Note: the PDK is modified. The flow below ran on ASAP7 with modified .lib files, in which the cells' delays, pin capacitances and power were randomly rescaled. The results are therefore not those of the original ASAP7. The other PDK files (.lef, .gds, wire RC) are unchanged.

**src/rtl/pc_pkg.sv**
```systemverilog
// Shared definitions for the program-counter unit.
// Holds:
//   - the FSM state encoding (BOOT, RUN, PEND)
//   - the redirect-source encoding (NONE, EXC, BR, JMP)
//   - the default width, increment and vector constants
// Redirect sources are numbered so that a larger value means a higher
// priority. Priority comparisons can then use a plain ">=".
package pc_pkg;

    typedef enum logic [1:0] {
        ST_BOOT = 2'd0,
        ST_RUN  = 2'd1,
        ST_PEND = 2'd2
    } pc_state_e;

    typedef enum logic [1:0] {
        SRC_NONE = 2'd0,
        SRC_JMP  = 2'd1,
        SRC_BR   = 2'd2,
        SRC_EXC  = 2'd3
    } redir_src_e;

    localparam int          DEF_WIDTH        = 32;
    localparam int          DEF_INCR         = 4;
    localparam logic [31:0] DEF_RESET_VECTOR = 32'h0000_0000;
    localparam logic [31:0] DEF_EXC_VECTOR   = 32'h0000_0080;

endpackage

```
**src/rtl/pc_redirect_sel.sv**
```systemverilog
// Combinational redirect resolver.
// Picks the winning redirect with priority exc > br_taken > jump, then checks
// that the winning target is aligned to INCR.
// Ports:
//   exc, br_taken, br_target, jump, jump_target : redirect requests
//   target   : resolved target (EXC_VECTOR for exc or a misaligned target)
//   src      : winning source, a redir_src_e value (SRC_NONE if no request)
//   misalign : the winning branch or jump target was misaligned
module pc_redirect_sel
    import pc_pkg::*;
#(
    parameter int               WIDTH      = DEF_WIDTH,
    parameter int               INCR       = DEF_INCR,
    parameter logic [WIDTH-1:0] EXC_VECTOR = WIDTH'(DEF_EXC_VECTOR)
) (
    input  logic             exc,
    input  logic             br_taken,
    input  logic [WIDTH-1:0] br_target,
    input  logic             jump,
    input  logic [WIDTH-1:0] jump_target,
    output logic [WIDTH-1:0] target,
    output logic [1:0]       src,
    output logic             misalign
);

    // INCR is a power of two, so INCR-1 masks exactly the low log2(INCR) bits.
    localparam logic [WIDTH-1:0] ALIGN_MASK = WIDTH'(INCR - 1);

    redir_src_e       src_e;
    logic [WIDTH-1:0] raw_target;

    always_comb begin
        src_e      = SRC_NONE;
        raw_target = '0;
        target     = '0;
        misalign   = 1'b0;
        if (exc) begin
            src_e = SRC_EXC;
        end else if (br_taken) begin
            src_e      = SRC_BR;
            raw_target = br_target;
        end else if (jump) begin
            src_e      = SRC_JMP;
            raw_target = jump_target;
        end

        if (src_e == SRC_EXC) begin
            target = EXC_VECTOR;
        end else if (src_e != SRC_NONE) begin
            // A misaligned branch or jump target is turned into an exception.
            if ((raw_target & ALIGN_MASK) != '0) begin
                target   = EXC_VECTOR;
                misalign = 1'b1;
            end else begin
                target = raw_target;
            end
        end
        src = src_e;
    end

endmodule

```
**src/rtl/pc_unit.sv**
```systemverilog
// Program counter for the IF stage.
// The PC advances by INCR every cycle, freezes while the hazard unit stalls,
// and takes exc, branch or jump redirects. A redirect that arrives during a
// stall is held in a pending register and applied when the stall releases.
// Ports:
//   clk, rst            : clock, asynchronous active-high reset
//   stall               : hold the PC
//   br_taken/br_target  : branch redirect
//   jump/jump_target    : jump redirect
//   exc                 : exception redirect to EXC_VECTOR
//   pc, pc_plus         : fetch address and fetch address + INCR
//   pc_valid            : fetch address is on the live path (RUN state)
//   misalign            : one-cycle pulse for a misaligned accepted target
//   dbg_state           : current FSM state (pc_state_e encoding)
module pc_unit
    import pc_pkg::*;
#(
    parameter int               WIDTH        = DEF_WIDTH,
    parameter int               INCR         = DEF_INCR,
    parameter logic [WIDTH-1:0] RESET_VECTOR = WIDTH'(DEF_RESET_VECTOR),
    parameter logic [WIDTH-1:0] EXC_VECTOR   = WIDTH'(DEF_EXC_VECTOR)
) (
    input  logic             clk,
    input  logic             rst,
    input  logic             stall,
    input  logic             br_taken,
    input  logic [WIDTH-1:0] br_target,
    input  logic             jump,
    input  logic [WIDTH-1:0] jump_target,
    input  logic             exc,
    output logic [WIDTH-1:0] pc,
    output logic [WIDTH-1:0] pc_plus,
    output logic             pc_valid,
    output logic             misalign,
    output logic [1:0]       dbg_state
);

    pc_state_e        state_q, state_d;
    logic [WIDTH-1:0] pc_q, pc_d;
    logic [WIDTH-1:0] pend_q, pend_d;
    logic [1:0]       pend_src_q, pend_src_d;
    logic             pc_valid_q, pc_valid_d;
    logic             misalign_q, misalign_d;

    logic [WIDTH-1:0] sel_target;
    logic [1:0]       sel_src;
    logic             sel_misalign;

    pc_redirect_sel #(
        .WIDTH      (WIDTH),
        .INCR       (INCR),
        .EXC_VECTOR (EXC_VECTOR)
    ) u_sel (
        .exc         (exc),
        .br_taken    (br_taken),
        .br_target   (br_target),
        .jump        (jump),
        .jump_target (jump_target),
        .target      (sel_target),
        .src         (sel_src),
        .misalign    (sel_misalign)
    );

    assign pc_plus = pc_q + WIDTH'(INCR);

    always_comb begin
        state_d    = state_q;
        pc_d       = pc_q;
        pend_d     = pend_q;
        pend_src_d = pend_src_q;
        misalign_d = 1'b0;
        case (state_q)
            ST_BOOT: begin
                state_d = ST_RUN;
            end
            ST_RUN: begin
                if (!stall) begin
                    pc_d       = (sel_src != SRC_NONE) ? sel_target : pc_plus;
                    misalign_d = sel_misalign;
                end else if (sel_src != SRC_NONE) begin
                    pend_d     = sel_target;
                    pend_src_d = sel_src;
                    misalign_d = sel_misalign;
                    state_d    = ST_PEND;
                end
            end
            ST_PEND: begin
                if (stall) begin
                    // Only an equal- or higher-priority request replaces the pending one.
                    if (sel_src != SRC_NONE && sel_src >= pend_src_q) begin
                        pend_d     = sel_target;
                        pend_src_d = sel_src;
                        misalign_d = sel_misalign;
                    end
                end else begin
                    // On release the pending target is applied. A fresh exc still wins.
                    pc_d       = (sel_src == SRC_EXC) ? EXC_VECTOR : pend_q;
                    pend_d     = '0;
                    pend_src_d = SRC_NONE;
                    state_d    = ST_RUN;
                end
            end
            default: begin
                state_d = ST_BOOT;
            end
        endcase
        pc_valid_d = (state_d == ST_RUN);
    end

    always_ff @(posedge clk or posedge rst) begin
        if (rst) begin
            state_q    <= ST_BOOT;
            pc_q       <= RESET_VECTOR;
            pend_q     <= '0;
            pend_src_q <= SRC_NONE;
            pc_valid_q <= 1'b0;
            misalign_q <= 1'b0;
        end else begin
            state_q    <= state_d;
            pc_q       <= pc_d;
            pend_q     <= pend_d;
            pend_src_q <= pend_src_d;
            pc_valid_q <= pc_valid_d;
            misalign_q <= misalign_d;
        end
    end

    assign pc        = pc_q;
    assign pc_valid  = pc_valid_q;
    assign misalign  = misalign_q;
    assign dbg_state = state_q;

endmodule
```
**config.mk**
```make
export PLATFORM = asap7
export DESIGN_NAME = pc_unit
export DESIGN_NICKNAME = d
export VERILOG_FILES = /design/src/rtl/pc_pkg.sv /design/src/rtl/pc_redirect_sel.sv /design/src/rtl/pc_unit.sv
export SDC_FILE = /design/constraint.sdc
export NUM_CORES = 1
export LEC_CHECK = 0
export ABC_AREA = 1
export ABC_CLOCK_PERIOD_IN_PS = 593
export BUFFER_PORTS_ARGS = -buffer_cell BUFx2_ASAP7_75t_R
export CAP_MARGIN = 10
export CORE_UTILIZATION = 50
export CORNER = TC
export CTS_BUF_LIST = BUFx8_ASAP7_75t_R BUFx16f_ASAP7_75t_R
export DETAILED_ROUTE_END_ITERATION = 6
export PLACE_DENSITY_LB_ADDON = 0.15
export SYNTH_ARGS = -nofsm -noshare
export SYNTH_HDL_FRONTEND = slang
export SYNTH_SLANG_ARGS = --single-unit
export TC_NLDM_LIB_FILES = /design/modified/asap7sc7p5t_AO_RVT_TT_nldm_211120.lib /design/modified/asap7sc7p5t_INVBUF_RVT_TT_nldm_220122.lib /design/modified/asap7sc7p5t_OA_RVT_TT_nldm_211120.lib /design/modified/asap7sc7p5t_SIMPLE_RVT_TT_nldm_211120.lib /design/modified/asap7sc7p5t_SEQ_RVT_TT_nldm_220123.lib
```
**constraint.sdc**
```tcl
# times in ps, capacitances in fF
create_clock -name clk -period 593 [get_ports clk]
set_input_delay 118.6 -clock clk [delete_from_list [all_inputs] [get_ports clk]]
set_output_delay 118.6 -clock clk [all_outputs]
set_load 1 [all_outputs]
```
**asap7_excerpts/config.mk**
```make
# Excerpt of asap7/config.mk
# The design's config.mk overrides what is set with ?=.
export DONT_USE_CELLS          = *x1p*_ASAP7* *xp*_ASAP7*
export DONT_USE_CELLS          += SDF* ICG*
export IO_PLACER_H             ?= M4
export IO_PLACER_V             ?= M5
export PLACE_DENSITY ?= 0.60
export MIN_ROUTING_LAYER       ?= M2
export MIN_CLK_ROUTING_LAYER   ?= M4
export MAX_ROUTING_LAYER       ?= M7
```
**asap7_excerpts/tech.lef**
```lef
# Excerpt of asap7/lef/asap7_tech_1x_201209.lef
LAYER M2
  TYPE ROUTING ;
  DIRECTION HORIZONTAL ;
  WIDTH 0.018 ;
  PITCH 0.045 0.036 ;
END M2
LAYER M3
  TYPE ROUTING ;
  DIRECTION VERTICAL ;
  PITCH 0.036 ;
  WIDTH 0.018 ;
END M3
LAYER M4
  TYPE ROUTING ;
  DIRECTION HORIZONTAL ;
  PITCH 0.048 ;
  WIDTH 0.024 ;
END M4
LAYER M5
  TYPE ROUTING ;
  DIRECTION VERTICAL ;
  PITCH 0.048 ;
  WIDTH 0.024 ;
END M5
LAYER M6
  TYPE ROUTING ;
  DIRECTION HORIZONTAL ;
  PITCH 0.064 ;
  WIDTH 0.032 ;
END M6
LAYER M7
  TYPE ROUTING ;
  DIRECTION VERTICAL ;
  PITCH 0.064 ;
  WIDTH 0.032 ;
  TYPE ROUTING ;
  DIRECTION VERTICAL ;
END M7
# Excerpt of asap7/lef/asap7sc7p5t_28_R_1x_220121a.lef
SITE asap7sc7p5t
  CLASS CORE ;
  SIZE 0.054 BY 0.270 ;
END asap7sc7p5t
```
**asap7_excerpts/setRC.tcl**
```tcl
# Excerpt of asap7/setRC.tcl
# Resistance in kohm and capacitance in fF, per um of wire. Final timing uses extracted values instead.
set_layer_rc -layer M2 -resistance 4.62311E-02 -capacitance 1.84542E-01
set_layer_rc -layer M3 -resistance 3.63251E-02 -capacitance 1.53955E-01
set_layer_rc -layer M4 -resistance 2.03083E-02 -capacitance 1.89434E-01
set_layer_rc -layer M5 -resistance 1.93005E-02 -capacitance 1.71593E-01
set_layer_rc -layer M6 -resistance 1.18619E-02 -capacitance 1.76146E-01
set_layer_rc -layer M7 -resistance 1.25311E-02 -capacitance 1.47030E-01
set_wire_rc -signal -resistance 3.23151E-02 -capacitance 1.73323E-01
set_wire_rc -clock -resistance 5.13971E-02 -capacitance 1.44549E-01
```
**asap7_excerpts/modified/cells.lib**
```liberty
/* Modified .lib (not the original ASAP7 values) */
/* Excerpt of the modified library that the flow read. It holds, for a selection of cell families,
   the type with the most instances after synthesis of the first run. It also covers part of the
   worst setup path after layout of the first run. Some of that path's arcs have their delay table,
   with only the index points near the path's slews and loads. Further tables are examples, with
   their first few index points only. Units and nominal conditions, the same in each file, are given
   once. Other cells, attributes and tables are omitted. */
/* /design/modified/asap7sc7p5t_AO_RVT_TT_nldm_211120.lib (modified) */
library (asap7sc7p5t_AO_RVT_TT_nldm_211120) {
  delay_model : table_lookup;
  capacitive_load_unit (1,ff);
  leakage_power_unit : "1pW";
  time_unit : "1ps";
  voltage_unit : "1V";
  input_threshold_pct_fall : 50;
  input_threshold_pct_rise : 50;
  nom_voltage : 0.7;
  output_threshold_pct_fall : 50;
  output_threshold_pct_rise : 50;
  slew_lower_threshold_pct_fall : 10;
  slew_lower_threshold_pct_rise : 10;
  slew_upper_threshold_pct_fall : 90;
  slew_upper_threshold_pct_rise : 90;
  lu_table_template (delay_template_7x7_x1) {
    variable_1 : input_net_transition;
    variable_2 : total_output_net_capacitance;
  }
  cell (AOI21x1_ASAP7_75t_R) {
    area : 0.11664;
    leakage_power () {
      value : 250.109;
    }
    pin (Y) {
      direction : output;
      function : "(!A1 * !B) + (!A2 * !B)";
      timing () {
        related_pin : "A1";
        timing_sense : negative_unate;
        timing_type : combinational;
        cell_rise (delay_template_7x7_x1) {
          index_1 ("5, 10");
          index_2 ("0.36, 0.72");
          values ( \
            "8.71743, 10.3477", \
            "10.0481, 11.6629" \
          );
        }
      }
    }
    pin (A1) {
      direction : input;
      capacitance : 0.956767;
    }
    pin (A2) {
      direction : input;
      capacitance : 0.828429;
    }
    pin (B) {
      direction : input;
      capacitance : 0.975558;
    }
  }
}
/* /design/modified/asap7sc7p5t_INVBUF_RVT_TT_nldm_220122.lib (modified) */
library (asap7sc7p5t_INVBUF_RVT_TT_nldm_211120) {
  lu_table_template (delay_template_7x7_x1) {
    variable_1 : input_net_transition;
    variable_2 : total_output_net_capacitance;
  }
  cell (BUFx2_ASAP7_75t_R) {
    area : 0.0729;
    leakage_power () {
      value : 178.718;
    }
    pin (Y) {
      direction : output;
      function : "A";
      timing () {
        related_pin : "A";
        timing_sense : positive_unate;
        timing_type : combinational;
        cell_rise (delay_template_7x7_x1) {
          index_1 ("10, 20");
          index_2 ("1.44, 2.88");
          values ( \
            "14.5824, 17.1119", \
            "17.0999, 19.6466" \
          );
        }
      }
    }
    pin (A) {
      direction : input;
      capacitance : 0.470166;
    }
  }
  cell (INVx1_ASAP7_75t_R) {
    area : 0.04374;
    leakage_power () {
      value : 114.596;
    }
    pin (Y) {
      direction : output;
      function : "!A";
      timing () {
        related_pin : "A";
        timing_sense : negative_unate;
        timing_type : combinational;
        cell_rise (delay_template_7x7_x1) {
          index_1 ("20, 40");
          index_2 ("0.72, 1.44, 2.88, 5.76");
          values ( \
            "13.2162, 17.4062, 24.1276, 37.0016", \
            "17.8865, 23.5964, 32.1892, 45.5566" \
          );
        }
      }
    }
    pin (A) {
      direction : input;
      capacitance : 0.644725;
    }
  }
}
/* /design/modified/asap7sc7p5t_OA_RVT_TT_nldm_211120.lib (modified) */
library (asap7sc7p5t_OA_RVT_TT_nldm_211120) {
  lu_table_template (delay_template_7x7_x1) {
    variable_1 : input_net_transition;
    variable_2 : total_output_net_capacitance;
  }
  cell (OAI21x1_ASAP7_75t_R) {
    area : 0.11664;
    leakage_power () {
      value : 145.688;
    }
    pin (Y) {
      direction : output;
      function : "(!A1 * !A2) + (!B)";
      timing () {
        related_pin : "A1";
        timing_sense : negative_unate;
        timing_type : combinational;
        cell_rise (delay_template_7x7_x1) {
          index_1 ("5, 10");
          index_2 ("0.72, 1.44, 2.88");
          values ( \
            "11.2614, 14.3677, 20.5325", \
            "12.915, 16.0524, 22.2562" \
          );
        }
      }
    }
    pin (A1) {
      direction : input;
      capacitance : 0.867672;
    }
    pin (A2) {
      direction : input;
      capacitance : 0.742948;
    }
    pin (B) {
      direction : input;
      capacitance : 0.975538;
    }
  }
}
/* /design/modified/asap7sc7p5t_SIMPLE_RVT_TT_nldm_211120.lib (modified) */
library (asap7sc7p5t_SIMPLE_RVT_TT_nldm_211120) {
  lu_table_template (delay_template_7x7_x1) {
    variable_1 : input_net_transition;
    variable_2 : total_output_net_capacitance;
  }
  power_lut_template (power_template_7x7_x1) {
    variable_1 : input_transition_time;
    variable_2 : total_output_net_capacitance;
  }
  cell (AND2x2_ASAP7_75t_R) {
    area : 0.08748;
    leakage_power () {
      value : 158.773;
    }
    pin (Y) {
      direction : output;
      function : "(A * B)";
      timing () {
        related_pin : "A";
        timing_sense : positive_unate;
        timing_type : combinational;
        cell_rise (delay_template_7x7_x1) {
          index_1 ("20, 40");
          index_2 ("1.44, 2.88, 5.76");
          values ( \
            "28.738, 33.2034, 41.0084", \
            "33.4907, 38.0307, 45.9529" \
          );
        }
      }
    }
    pin (A) {
      direction : input;
      capacitance : 0.536492;
    }
    pin (B) {
      direction : input;
      capacitance : 0.584217;
    }
  }
  cell (NAND2x1_ASAP7_75t_R) {
    area : 0.08748;
    leakage_power () {
      value : 160.574;
    }
    pin (Y) {
      direction : output;
      function : "(!A) + (!B)";
      timing () {
        related_pin : "B";
        timing_sense : negative_unate;
        timing_type : combinational;
        cell_rise (delay_template_7x7_x1) {
          index_1 ("10, 20, 40, 80");
          index_2 ("2.88, 5.76");
          values ( \
            "19.4231, 31.204", \
            "23.1045, 34.8334", \
            "30.4839, 42.6525", \
            "41.4997, 57.0001" \
          );
        }
      }
      internal_power () {
        related_pin : "B";
        rise_power (power_template_7x7_x1) {
          index_1 ("5, 10, 20");
          index_2 ("0.72, 1.44");
          values ( \
            "0.191956, 0.199592", \
            "0.184404, 0.190387", \
            "0.176934, 0.181486" \
          );
        }
      }
    }
    pin (A) {
      direction : input;
      capacitance : 0.821852;
    }
    pin (B) {
      direction : input;
      capacitance : 0.821975;
    }
  }
  cell (NOR2x1_ASAP7_75t_R) {
    area : 0.08748;
    leakage_power () {
      value : 122.274;
    }
    pin (Y) {
      direction : output;
      function : "(!A * !B)";
      timing () {
        related_pin : "A";
        timing_sense : negative_unate;
        timing_type : combinational;
        cell_fall (delay_template_7x7_x1) {
          index_1 ("10, 20, 40, 80");
          index_2 ("1.44, 2.88, 5.76");
          values ( \
            "11.9134, 16.2978, 25.0627", \
            "15.1127, 19.5934, 28.2105", \
            "20.2307, 25.8198, 34.7618", \
            "27.0558, 34.7745, 46.7664" \
          );
        }
      }
      internal_power () {
        related_pin : "B";
        rise_power (power_template_7x7_x1) {
          index_1 ("5, 10");
          index_2 ("0.72, 1.44");
          values ( \
            "0.303348, 0.309293", \
            "0.293731, 0.302878" \
          );
        }
      }
    }
    pin (A) {
      direction : input;
      capacitance : 0.921251;
    }
    pin (B) {
      direction : input;
      capacitance : 0.935806;
    }
  }
  cell (NOR2x2_ASAP7_75t_R) {
    area : 0.1458;
    pin (Y) {
      direction : output;
      function : "(!A * !B)";
      timing () {
        related_pin : "A";
        timing_sense : negative_unate;
        timing_type : combinational;
        cell_fall (delay_template_7x7_x1) {
          index_1 ("20, 40, 80, 160");
          index_2 ("5.76, 11.52, 23.04");
          values ( \
            "19.5642, 28.2591, 45.4424", \
            "25.7543, 34.7682, 52.3001", \
            "34.7169, 46.7353, 65.4511", \
            "47.0461, 63.4854, 88.4804" \
          );
        }
      }
    }
    pin (A) {
      direction : input;
      capacitance : 1.77633;
    }
    pin (B) {
      direction : input;
      capacitance : 1.88676;
    }
  }
  cell (OR3x1_ASAP7_75t_R) {
    area : 0.08748;
    leakage_power () {
      value : 167.937;
    }
    pin (Y) {
      direction : output;
      function : "(A) + (B) + (C)";
      timing () {
        related_pin : "A";
        timing_sense : positive_unate;
        timing_type : combinational;
        cell_rise (delay_template_7x7_x1) {
          index_1 ("5, 10, 20");
          index_2 ("0.72, 1.44, 2.88");
          values ( \
            "12.5064, 15.3831, 20.8499", \
            "14.0816, 16.9528, 22.4282", \
            "16.7841, 19.6623, 25.1437" \
          );
        }
      }
    }
    pin (A) {
      direction : input;
      capacitance : 0.508698;
    }
    pin (B) {
      direction : input;
      capacitance : 0.475633;
    }
    pin (C) {
      direction : input;
      capacitance : 0.475879;
    }
  }
  cell (TIEHIx1_ASAP7_75t_R) {
    area : 0.04374;
    leakage_power () {
      value : 1.4117;
    }
    pin (H) {
      direction : output;
      function : "1";
    }
  }
  cell (XOR2x2_ASAP7_75t_R) {
    area : 0.16038;
    leakage_power () {
      value : 337.406;
    }
    pin (Y) {
      direction : output;
      function : "(A * !B) + (!A * B)";
      timing () {
        related_pin : "A";
        timing_sense : positive_unate;
        timing_type : combinational;
        when : "!B";
        cell_rise (delay_template_7x7_x1) {
          index_1 ("5, 10, 20");
          index_2 ("1.44, 2.88, 5.76");
          values ( \
            "17.6939, 20.6948, 25.8377", \
            "18.6205, 21.6193, 26.7621", \
            "20.3386, 23.3234, 28.4483" \
          );
        }
      }
    }
    pin (A) {
      direction : input;
      capacitance : 1.03134;
    }
    pin (B) {
      direction : input;
      capacitance : 1.08867;
    }
  }
}
/* /design/modified/asap7sc7p5t_SEQ_RVT_TT_nldm_220123.lib (modified) */
library (asap7sc7p5t_SEQ_RVT_TT_nldm_220123) {
  lu_table_template (delay_template_7x7) {
    variable_1 : input_net_transition;
    variable_2 : total_output_net_capacitance;
  }
  power_lut_template (passive_power_template_7x1) {
    variable_1 : input_transition_time;
  }
  cell (DFFASRHQNx1_ASAP7_75t_R) {
    area : 0.37908;
    leakage_power () {
      value : 349.152;
    }
    pin (QN) {
      direction : output;
      function : "IQN";
      timing () {
        related_pin : "CLK";
        timing_sense : non_unate;
        timing_type : rising_edge;
        cell_rise (delay_template_7x7) {
          index_1 ("10, 20");
          index_2 ("1.44, 2.88, 5.76, 11.52");
          values ( \
            "52.376, 60.0574, 72.7546, 94.6053", \
            "55.4115, 63.0845, 75.7773, 97.6464" \
          );
        }
      }
    }
    pin (CLK) {
      direction : input;
      capacitance : 0.351803;
      internal_power () {
        when : "(!D * !RESETN * !SETN * !QN)";
        rise_power (passive_power_template_7x1) {
          index_1 ("5, 10, 20");
          values ( \
            "0.421882, 0.417291, 0.40958" \
          );
        }
      }
    }
    pin (D) {
      direction : input;
      capacitance : 0.426876;
    }
    pin (RESETN) {
      direction : input;
      capacitance : 0.56224;
    }
    pin (SETN) {
      direction : input;
      capacitance : 0.820382;
    }
    ff (IQN,IQNN) {
      clear : "!SETN";
      clocked_on : "CLK";
      next_state : "!D";
      preset : "!RESETN";
    }
  }
}
```
The following results are with the modified .lib, not the original.
After elaboration in Yosys (flattened, before gate mapping)
Index checks and enable logic that the tools add are counted.
Cells by class
  add/subtract/negate cells: 1
  $lt $le $gt $ge: 1
  equal/unequal tests: 9
  mux-type cells: 36
  reductions and logical operators: 7
Operators by type and width (number)
  $mux 32: 14
  $pmux 32 s2: 2
  $add 32x3->32 const B: 1
  $reduce_bool 32->1: 1
  $mux 2: 9
  $mux 1: 8
  $ne 2x2->1 const B: 3
  $pmux 2 s3: 1
  $eq 2x1->1 const B: 2
  $eq 2x2->1 const B: 2
  $pmux 2 s2: 1
  $reduce_and 4->1: 1
  $reduce_bool 2->1: 2
  $ne 3x3->1 const B: 1
  $reduce_and 3->1: 1
  $ge 2x2->1: 1
  $logic_not 2->1: 1
  $ne 2x1->1 const B: 1
  $pmux 1 s2: 1
  $logic_and 1x1->1: 1
Word-level totals
  flip-flop bits (word level): 70
  input bits: 70
  word-level logic and storage cells: 60

Longest topological paths before layout
Gate-level depths: netlist of the first run.
  depth after elaboration: 10
  depth in mapped cells: 10
  mapped depth without buffers: 8

By module
A second synthesis of the first run with hierarchy kept.
Second synthesis, totals
  cells, all modules: 733
  area total of the unflattened synthesis: 92.656 um^2
By module, submodules not included
  pc_unit: instances 1, cells an instance 552, area each 73.337 um^2
  pc_redirect_sel: instances 1, cells an instance 181, area each 19.318 um^2

Worst setup path after synthesis of the first run
OpenSTA, ideal clock, no wires.
  kind: register -> output
  start: reg pc_q[2] (netlist: pc[2])
  end: out pc_plus[22]
  arrival: 226.9 ps
  data required time: 474.4 ps
  slack: 247.5 ps
  cell stages (with the launch flop): 7
  path buffers: 0
  cell sequence: DFFASRHQNx1 > NOR2x2 > NAND2x2 > NOR2x2 > NAND2x2 > OAI21x1 > AND2x2
On the way
  word-level cells in the longest chain between the ends: 1
RTL lines
  from (decl): RTL line pc_unit.sv:39  | logic [WIDTH-1:0] pc_q, pc_d;
  from (signal assigned): RTL line pc_unit.sv:120  | pc_q <= pc_d;
  $add 32x3->32: RTL line pc_unit.sv:64  | assign pc_plus = pc_q + WIDTH'(INCR);
  to (decl): RTL line pc_unit.sv:32  | output logic [WIDTH-1:0] pc_plus,
Every way passes these cells.

Worst setup path in the final report of the first run
  start: reg pc_q[2] (netlist: pc[2])
  end: out pc_plus[26]
Same word-level chain as after synthesis.

Use of the excerpt's cells after synthesis of the first run
Cells by type
  NOR2x1: number 130, area of all instances 11.372 um^2
  NAND2x1: number 89, area of all instances 7.786 um^2
  DFFASRHQNx1: number 65, area of all instances 24.640 um^2
  AOI21x1: number 59, area of all instances 6.882 um^2
  OAI21x1: number 53, area of all instances 6.182 um^2
  INVx1: number 44, area of all instances 1.925 um^2
  BUFx2: number 30, area of all instances 2.187 um^2
  XOR2x2: number 15, area of all instances 2.406 um^2
  OR3x1: number 14, area of all instances 1.225 um^2
  AND2x2: number 9, area of all instances 0.787 um^2
  NOR2x2: number 5, area of all instances 0.729 um^2
  TIEHIx1: number 1, area of all instances 0.044 um^2
  types not in the excerpt (18): number 147, area of all instances 19.027 um^2
  total: number 661, area of all instances 85.191 um^2

Cell delays on the worst setup path of the routed design of the first run
With extracted wires. A load is pins plus wire; the timer also models wire resistance, so a delay can differ from the table's value at that load.
Launch
  kind: register -> output
  clock arrival at the launching flip-flop: 38.6 ps
Arc by arc
  DFFASRHQNx1: pins CLK to QN, edge in and out rise to rise, wire delay to the input 0.0 ps, slew at the input 10.1 ps, load capacitance 5.39 fF, arc delay 70.9 ps
  NOR2x2: pins A to Y, edge in and out rise to fall, wire delay to the input 0.5 ps, slew at the input 55.8 ps, load capacitance 5.79 fF, arc delay 29.0 ps
  NAND2x1: pins B to Y, edge in and out fall to rise, wire delay to the input 0.8 ps, slew at the input 32.2 ps, load capacitance 3.41 fF, arc delay 29.7 ps
  NOR2x2: pins A to Y, edge in and out rise to fall, wire delay to the input 0.5 ps, slew at the input 39.7 ps, load capacitance 6.77 fF, arc delay 26.8 ps
  NAND2x1: pins B to Y, edge in and out fall to rise, wire delay to the input 0.8 ps, slew at the input 31.7 ps, load capacitance 2.89 fF, arc delay 27.2 ps
  NOR2x1: pins A to Y, edge in and out rise to fall, wire delay to the input 0.7 ps, slew at the input 35.5 ps, load capacitance 1.74 fF, arc delay 20.2 ps
  INVx1: pins A to Y, edge in and out fall to rise, wire delay to the input 0.1 ps, slew at the input 20.9 ps, load capacitance 1.82 fF, arc delay 19.4 ps
  AND2x2: pins A to Y, edge in and out rise to rise, wire delay to the input 0.1 ps, slew at the input 24.1 ps, load capacitance 0.56 fF, arc delay 27.0 ps
  BUFx2: pins A to Y, edge in and out rise to rise, wire delay to the input 0.0 ps, slew at the input 10.6 ps, load capacitance 1.15 fF, arc delay 14.2 ps
At the end point
  arrival: 306.5 ps
  data required time: 474.4 ps
  slack: 167.9 ps

The following results are with the modified .lib, not the original.
==> flow_summary.ini, run 1 <==
[yosys]
synth_cells = 661
ys.warnings.count = 1
netlist-cell-type-count = 30
synth-seq-area-share = 0.289
ys_ff_latch = 65
synthFlopType = DFFASRHQNx1
synth.cell_area_sq_um = 85.2
synthArstFlopShare = 1.00
synth_area_per_cell_sq_um = 0.129

[layout]
finish.instance_area_sq_um = 99.6
antenna_cells = 0
syn_to_final_growth_pct = 16.9
final_core_util = 0.590
drive_gt1_frac = 0.248
stdcell_count = 936
finalNetCount = 906

[drt]
viasPerCell = 6.82
routedWlPerCell_um = 2.02
drc = 0
drt_wl_total_um = 1890
drtAntennaViolNets = 0
drtPass1Iterations = 4
route.vias.total = 6382
first_iter_violations = 117

[clock_tree]
cts.reportedPaths.clkPinSlew_ps = 10
cts_resized = 0
clk_latency_ps = 39
cts.sinks = 65
cts_buffer_depth = 2
cts_tree = done
cts_setup_buffers = 0
clk_root_buffer_cell = BUFx8
hold_buffers = 0
htree_levels = 3
numCtsBuffers = 9

[placement]
pre_cts_ws_ps = 176
dp_cells = 921
hpwl_um = 1470
port_buffers = 133
place_congestion = 0.568
dpl-instance-area_sq_um = 97.6

[timing]
fin_crit_ps = 425
rsz0062_at_grt = false
slew_headroom = 0.446
fin_setup_tns_ps = 0
slew_viol_final = 0
tightest_slew_ps = 177
finClkSkew_ps = 2.57
setup_violations = 0
final_hold_viol_count = 0
period_share = 0.717
clock.fmax_ghz = 2.35
fin_ws_ps = 168

[critical_path]
reg2reg_depth = 9
worstPathRequired_ps = 474
critPathKind = reg2out
critPathTopFamily = simple AND/OR/NAND/NOR gates
reg2reg_to = pend_q[23]
cpPeakStageDelay_ps = 71
cp_num_buf_inv = 2
r2r_start = dbg_state[1]
startpoint_type = flip-flop
cp_max_fo = 6
cp_slowest_cell = DFFASRHQNx1
r2r_slack_ps = 215
cp.arrival_ps = 306
cp_cell_sequence = NOR2x2, NAND2x1, NOR2x2, NAND2x1, NOR2x1, INVx1, AND2x2, BUFx2
crit_path_end_kind = output port

[die]
die_w_um = 15.1
ios = 138
core_area_sq_um = 169
fp.dieH_um = 15.1
initial_core_util = 0.505
rows = 48
dieArea_sq_um = 227

[grt]
grt_usage = 0.103
first_global_vias = 6193
grt_overflow = 0
grt_max_degree = 66
grt_pass1_wl_um = 3020

[flow_run]
max-cap-violations = 0

[pwr]
switchingPower_mw = 0.375
netSwitchingFraction = 0.382
pwr-share-clk = 0.108
power_density_mw_per_mm2 = 9860
vdd_ir_drop_max_uv = 2920
leakage_nw = 93.2
p_int_mw = 0.606
power_frac_comb = 0.520
p_seq_frac = 0.372

[min_path]
hold-path-cell-count = 1
min_from = pend_q[10]
hold_path_class = reg2reg
min_to = pend_q[10]

[outcome]
outcome = completed
==> power groups by stage <==
stage,registers (mW),logic (mW),clock network [mW]
2_1_floorplan,0.357,0.411,0
3_3_place_gp,0.367,0.509,0
3_5_place_dp,0.368,0.514,0
4_1_cts,0.365,0.515,0.107
5_1_grt,0.370,0.539,0.111
6_report,0.365,0.511,0.106
==> stage by stage <==
| step | hold WS (ps) | power, mW |
|---|---|---|
| 2_1_floorplan | 48.0 | 0.768 |
| 3_3_place_gp | 49.8 | 0.875 |
| 3_5_place_dp | 50.3 | 0.882 |
| 4_1_cts | 50.1 | 0.987 |
| 5_1_grt | 51.0 | 1.02 |
| 6_report | 49.9 | 0.981 |
==> sequential cells by signal (all words and copies together), names as in the netlist <==
name	cells
pend_q	30
dbg_state	2
pc	30
pend_src_q	2
misalign	1
==> cells in the mapped netlist (2+ instances only) <==
cell         instances  area [sq um]
NOR2x1             130          11.4
NAND2x1             89          7.79
DFFASRHQNx1         65          24.6
AOI21x1             59          6.88
OAI21x1             53          6.18
INVx1               44          1.92
NOR3x1              36          5.77
BUFx2               30          2.19
AOI22x1             29          4.23
AO21x1              22          1.92
XOR2x2              15          2.41
OR3x1               14          1.22
BUFx3               12          1.05
NAND3x1             11          1.76
AND2x2               9         0.787
OR2x2                9         0.787
BUFx6f               5         0.729
NAND2x2              5         0.729
NOR2x2               5         0.729
AND3x1               4         0.350
INVx2                4         0.233
AOI221x1             2         0.408
OA21x2               2         0.204
==> per-layer routing <==
layer  wire length (um)  up-vias  track usage  part of all wire
M7                    0        -            0                 0
M6                    0        0            0                 0
M5                   79        0       0.0344             0.042
M4                  190       87       0.0303              0.10
M3                  933      395        0.210              0.49
M2                  689     3466        0.230              0.36
M1                    -     2434            -                 -
==> layout by cell type, fill, tap and decap left out <==
master         n
BUFx8         10
NAND3x2        1
XOR2x2        15
NAND3x1       11
AO21x1        22
OA21x2         2
BUFx2        133
NOR3x1        36
AOI22x1       29
NAND2x2        5
AOI211x1       1
NOR2x1       130
INVx3          1
NOR2x2         5
AOI21x1       59
OR2x2          9
DFFASRHQNx1   65
INVx1         48
OR3x1         14
TIELOx1        4
AND2x2         9
INVx2          5
AND3x1         4
BUFx3         12
NAND2x1       89
TIEHIx1       65
AND2x4         1
AOI221x1       2
OAI21x1       53
==> cell type report <==
cell class / count / area, sq um
Fill cell: 985 / 69.1
Multi-Input combinational cell: 497 / 54.2
Sequential cell: 65 / 24.6
Timing Repair Buffer: 145 / 10.7
Tie cell: 69 / 3.02
Tap cell: 96 / 2.80
Inverter: 49 / 2.25
Clock buffer: 10 / 1.75
Clock inverter: 5 / 0.219
==> how the worst max path moves through the flow <==
stage          start     endpoint  cells past startpoint
2_1_floorplan  pc[2]  pc_plus[22]                      6
3_3_place_gp     exc   pend_q[23]                      8
3_5_place_dp     exc   pend_q[23]                      8
4_1_cts        pc[2]  pc_plus[26]                      8
5_1_grt        pc[2]  pc_plus[26]                      8
6_report       pc[2]  pc_plus[26]                      8
==> cells by family (layout without fill, tap and decap cells) <==
logic type | count (synthesis) | after routing | share of synthesized area
compound gates | 168 | 168 | 0.235
flops | 65 | 65 | 0.289
xor+xnor | 15 | 15 | 0.0282
other cells | 2 | 69 | 0.00103
buf+inv | 97 | 209 | 0.0741
simple gates | 314 | 314 | 0.373
No activity file was read; power rests on OpenSTA's default activity.
==> run 2: changes to the inputs <==
--- a/config.mk
+++ b/config.mk
@@ -6,7 +6,7 @@
 export NUM_CORES = 1
 export LEC_CHECK = 0
 export ABC_AREA = 1
-export ABC_CLOCK_PERIOD_IN_PS = 593
+export ABC_CLOCK_PERIOD_IN_PS = 430
 export BUFFER_PORTS_ARGS = -buffer_cell BUFx2_ASAP7_75t_R
 export CAP_MARGIN = 10
 export CORE_UTILIZATION = 50
==> constraint.sdc (replaced) <==
# times in ps, capacitances in fF
create_clock -name clk -period 430 [get_ports clk]
set_input_delay 86 -clock clk [delete_from_list [all_inputs] [get_ports clk]]
set_output_delay 86 -clock clk [all_outputs]
set_load 1 [all_outputs]
The following results are with the modified .lib, not the original.
==> run 2 against run 1 <==
  * Utilization is 0.45 points higher
  * Critical path depth is the same
  * Register-to-register slack got worse by 96 ps
  * Critical endpoint is now pc_plus[28]
  * Critical path type unchanged
  * Clock power grew 64%
  * Clock skew shrank 0.48 ps
  * Combinational power up 39%
  * Total power rose by 41%
==> flow_summary.ini, run 2 (same netlist as run 1, synthesis figures left out) <==
[min_path]
hold-path-cell-count = 1
hold_path_class = reg2reg
min_to = pend_q[31]
min_from = pend_q[31]

[critical_path]
crit_path_end_kind = output port
worstPathRequired_ps = 344
cp.arrival_ps = 302
cpPeakStageDelay_ps = 71
cp_cell_sequence = NOR2x2, NAND2x2, NOR2x2, NAND2x1, NOR2x1, NOR2x1, OR2x2, BUFx2
r2r_start = dbg_state[1]
startpoint_type = flip-flop
reg2reg_depth = 8
reg2reg_to = pend_q[2]
r2r_slack_ps = 119
critPathKind = reg2out
cp_slowest_cell = DFFASRHQNx1
cp_max_fo = 6

[timing]
rsz0062_at_grt = false
fin_setup_tns_ps = 0
final_hold_viol_count = 0
fin_ws_ps = 42.0
slew_viol_final = 0
slew_headroom = 0.484
clock.fmax_ghz = 2.58
setup_violations = 0
fin_crit_ps = 388
hold_slack_ps = 49.9
period_share = 0.902
tightest_slew_ps = 165
finClkSkew_ps = 2.10

[layout]
finish.instance_area_sq_um = 100
final_cell_mix = 133 x BUFx2, 130 x NOR2x1, 89 x NAND2x1
drive_gt1_frac = 0.255
multi_input_area_sq_um = 54.2
finalNetCount = 908
syn_to_final_growth_pct = 17.8
final_core_util = 0.595
n_fill_cell = 944
antenna_cells = 0
stdcell_count = 939
area.sequential_sq_um = 24.6
final_common_cell = BUFx2

[grt]
grt_max_degree = 45
grt_overflow = 0
grt_usage = 0.105
first_global_vias = 6237
grt_pass1_wl_um = 3060

[drt]
drc = 0
drtAntennaViolNets = 0
first_iter_violations = 97
routedWlPerCell_um = 2.04
route.vias.total = 6365
drt_wl_total_um = 1910
viasPerCell = 6.78
drtPass1Iterations = 3

[die]
die_w_um = 15.1
dieArea_sq_um = 227
fp.dieH_um = 15.1
initial_core_util = 0.505
rows = 48
core_area_sq_um = 169
ios = 138

[pwr]
p_seq_frac = 0.363
switchingPower_mw = 0.521
power_frac_comb = 0.511
p_int_mw = 0.863
leakage_nw = 94.9
vdd_ir_drop_max_uv = 4930
power_density_mw_per_mm2 = 13800
pwr-share-clk = 0.126
finalPower_mw = 1.38
netSwitchingFraction = 0.377

[clock_tree]
cts_resized = 0
htree_levels = 3
numCtsBuffers = 9
cts.reportedPaths.clkPinSlew_ps = 10
hold_buffers = 0
cts_buffer_depth = 2
clk_latency_ps = 39
clk_root_buffer_cell = BUFx8
cts.sinks = 65
cts_tree = done
cts_setup_buffers = 0

[placement]
place_congestion = 0.582
hpwl_um = 1500
dp_cells = 923
dpl-instance-area_sq_um = 97.9
pre_cts_ws_ps = 81.1
port_buffers = 133

[flow_run]
max-cap-violations = 0

[outcome]
outcome = completed
==> run 2: changes by cell type in the layout (fill, tap and decap cells not counted), sizes merged <==
| cell | change |
|---|---|
| INV | -2 |
| BUF | +5 |
==> run 2: how the worst max path moves through the flow <==
stage | start | depth (start not counted) | endpoint | slack (ps)
after floorplan | pc[2] | 6 | pc_plus[22] | 117
after global placement | br_taken | 8 | pend_q[26] | 88
after detailed placement | br_taken | 8 | pend_q[2] | 81
after CTS | pc[2] | 8 | pc_plus[28] | 41
after global routing | pc[2] | 8 | pc_plus[26] | 29
final | pc[2] | 8 | pc_plus[28] | 42
==> run 2: cell type report <==
type,instances,share of cell area
Clock inverter,3,0.00160
Clock buffer,13,0.0227
Tap cell,96,0.0279
Sequential cell,65,0.246
Tie cell,69,0.0301
Inverter,49,0.0224
Timing Repair Buffer,147,0.110
Multi-Input combinational cell,497,0.540
==> run 2: critical path: cells and delay by family (launching register included) <==
kind | cells | cell delay [ps]
simple gates | 7 | 175
buf+inv | 1 | 13
flops | 1 | 71
==> run 2: metal layers <==
layer	track usage	wire length [um]	part of all wire
M2	0.236	689	0.36
M7	0	0	0
M4	0.0317	192	0.10
M3	0.211	947	0.50
M5	0.0361	83	0.043
M6	0	0	0
==> run 2: power groups by stage <==
stage	sequential, mW	clock (mW)	combinational (mW)
6_report	0.502	0.174	0.708
3_5_place_dp	0.507	0	0.712
4_1_cts	0.502	0.177	0.715
5_1_grt	0.509	0.182	0.748
3_3_place_gp	0.506	0	0.706
2_1_floorplan	0.492	0	0.567
==> run 3: changes to the inputs <==
--- a/config.mk
+++ b/config.mk
@@ -7,12 +7,13 @@
 export LEC_CHECK = 0
 export ABC_AREA = 1
 export ABC_CLOCK_PERIOD_IN_PS = 430
-export BUFFER_PORTS_ARGS = -buffer_cell BUFx2_ASAP7_75t_R
+export BUFFER_PORTS_ARGS = -buffer_cell BUFx3_ASAP7_75t_R
 export CAP_MARGIN = 10
 export CORE_UTILIZATION = 50
 export CORNER = TC
 export CTS_BUF_LIST = BUFx8_ASAP7_75t_R BUFx16f_ASAP7_75t_R
 export DETAILED_ROUTE_END_ITERATION = 6
+export MAX_ROUTING_LAYER = M5
 export PLACE_DENSITY_LB_ADDON = 0.15
 export SYNTH_ARGS = -nofsm -noshare
 export SYNTH_HDL_FRONTEND = slang
The following results are with the modified .lib, not the original.
==> run 3 against run 2 <==
  * Utilization grew 0.91 points
  * Global-route usage grew 3.3 points
  * Critical path depth shrank 1
  * Critical path type unchanged
  * Largest cell class unchanged
  * Highest routed layer unchanged
==> flow_summary.ini, run 3 (same netlist as run 1, synthesis figures left out) <==
[timing]
clock.fmax_ghz = 2.53
rsz0062_at_grt = false
slew_headroom = 0.494
slew_viol_final = 0
period_share = 0.920
fin_setup_tns_ps = 0
setup_violations = 0
finClkSkew_ps = 1.95
tightest_slew_ps = 162
fin_crit_ps = 396
final_hold_viol_count = 0

[clock_tree]
cts.reportedPaths.clkPinSlew_ps = 10
hold_buffers = 0
cts_resized = 0
clk_root_buffer_cell = BUFx8
htree_levels = 3
clk_latency_ps = 39
cts.sinks = 65
cts_setup_buffers = 0
cts_buffer_depth = 2
numCtsBuffers = 9
cts_tree = done

[die]
initial_core_util = 0.505
ios = 138
rows = 48
fp.dieH_um = 15.1
die_w_um = 15.1
dieArea_sq_um = 227
core_area_sq_um = 169

[drt]
route.vias.total = 6302
drtAntennaViolNets = 0
drc = 0
drtPass1Iterations = 4
first_iter_violations = 120
routedWlPerCell_um = 2.08
viasPerCell = 6.73
drt_wl_total_um = 1950

[critical_path]
cp_max_fo = 7
r2r_slack_ps = 75
cpPeakStageDelay_ps = 72
worstPathRequired_ps = 344
cp_slowest_cell = DFFASRHQNx1
cp.arrival_ps = 310
cp_cell_sequence = NOR2x2, NAND2x2, NOR2x2, NAND2x2, OAI21x1, AND2x2, BUFx3
critPathKind = reg2out
crit_path_end_kind = output port
r2r_start = dbg_state[1]
reg2reg_to = pend_q[27]
reg2reg_depth = 9
startpoint_type = flip-flop

[placement]
dpl-instance-area_sq_um = 99.7
hpwl_um = 1500
place_congestion = 0.628
port_buffers = 133

[layout]
n_fill_cell = 982
final_cell_mix = 142 x BUFx3, 130 x NOR2x1, 89 x NAND2x1
antenna_cells = 0
finish.instance_area_sq_um = 102
drive_gt1_frac = 0.252
syn_to_final_growth_pct = 19.6
finalNetCount = 906
final_common_cell = BUFx3

[grt]
grt_max_degree = 65
first_global_vias = 6251
grt_usage = 0.139
grt_pass1_wl_um = 3090
grt_overflow = 0

[outcome]
outcome = completed

[pwr]
power_density_mw_per_mm2 = 13900
vdd_ir_drop_max_uv = 3410
leakage_nw = 100

[min_path]
hold_path_class = reg2reg
hold-path-cell-count = 1
min_to = pend_q[4]
min_from = pend_q[4]

[flow_run]
max-cap-violations = 0
[run 3: metal layers]
metal	wire length (um)	global-route usage	vias up
M1	-	-	2434
M3	965	0.219	359
M7	0	-	-
M2	734	0.240	3418
M5	85	0.0361	0
M4	159	0.0231	91
M6	0	-	0
[run 3: worst max-delay path: cells and delay by family (launching register included)]
kind	cells	cell delay (ps)
DFF	1	72
AOI/OAI and AO/OA	1	22
buffers and inverters	1	14
and+or+nand+nor	5	156
[run 3: power by group]
part / internal (mW) / switching [mW]
registers: 0.416 / 0.0875
logic: 0.374 / 0.380
clock network: 0.0987 / 0.0594
[run 3: final cells by class]
cell class / count / area [sq um] / share of cell area
tie cells: 69 / 3.02 / 0.0296
repair buffers: 145 / 12.9 / 0.126
inverters: 49 / 2.25 / 0.0220
clock buffers: 11 / 1.92 / 0.0189
well taps: 96 / 2.80 / 0.0275
multi-input cells: 497 / 54.2 / 0.532
flip-flops and latches: 65 / 24.6 / 0.242
clock inverters: 4 / 0.219 / 0.00215
[run 3: stage by stage]
step	hold slack [ps]	instances	utilization	worst slack [ps]	power, mW
after floorplan	48.0	728	-	117	1.06
after global placement	49.9	921	0.591	77.7	1.26
after detailed placement	50.4	921	0.591	74.4	1.27
after CTS	50.3	936	0.604	34.9	1.42
after global routing	51.4	936	0.604	25.5	1.47
final	50.3	936	0.604	34.3	1.42
[run 3: worst max-delay path by stage]
| stage | startpoint | to | slack (ps) |
|---|---|---|---|
| after global routing | pc[2] | pc_plus[26] | 25 |
| after detailed placement | br_taken | pend_q[18] | 74 |
| after CTS | pc[2] | pc_plus[26] | 35 |
| after floorplan | pc[2] | pc_plus[22] | 117 |
| final | pc[2] | pc_plus[26] | 34 |
| after global placement | br_taken | pend_q[26] | 78 |
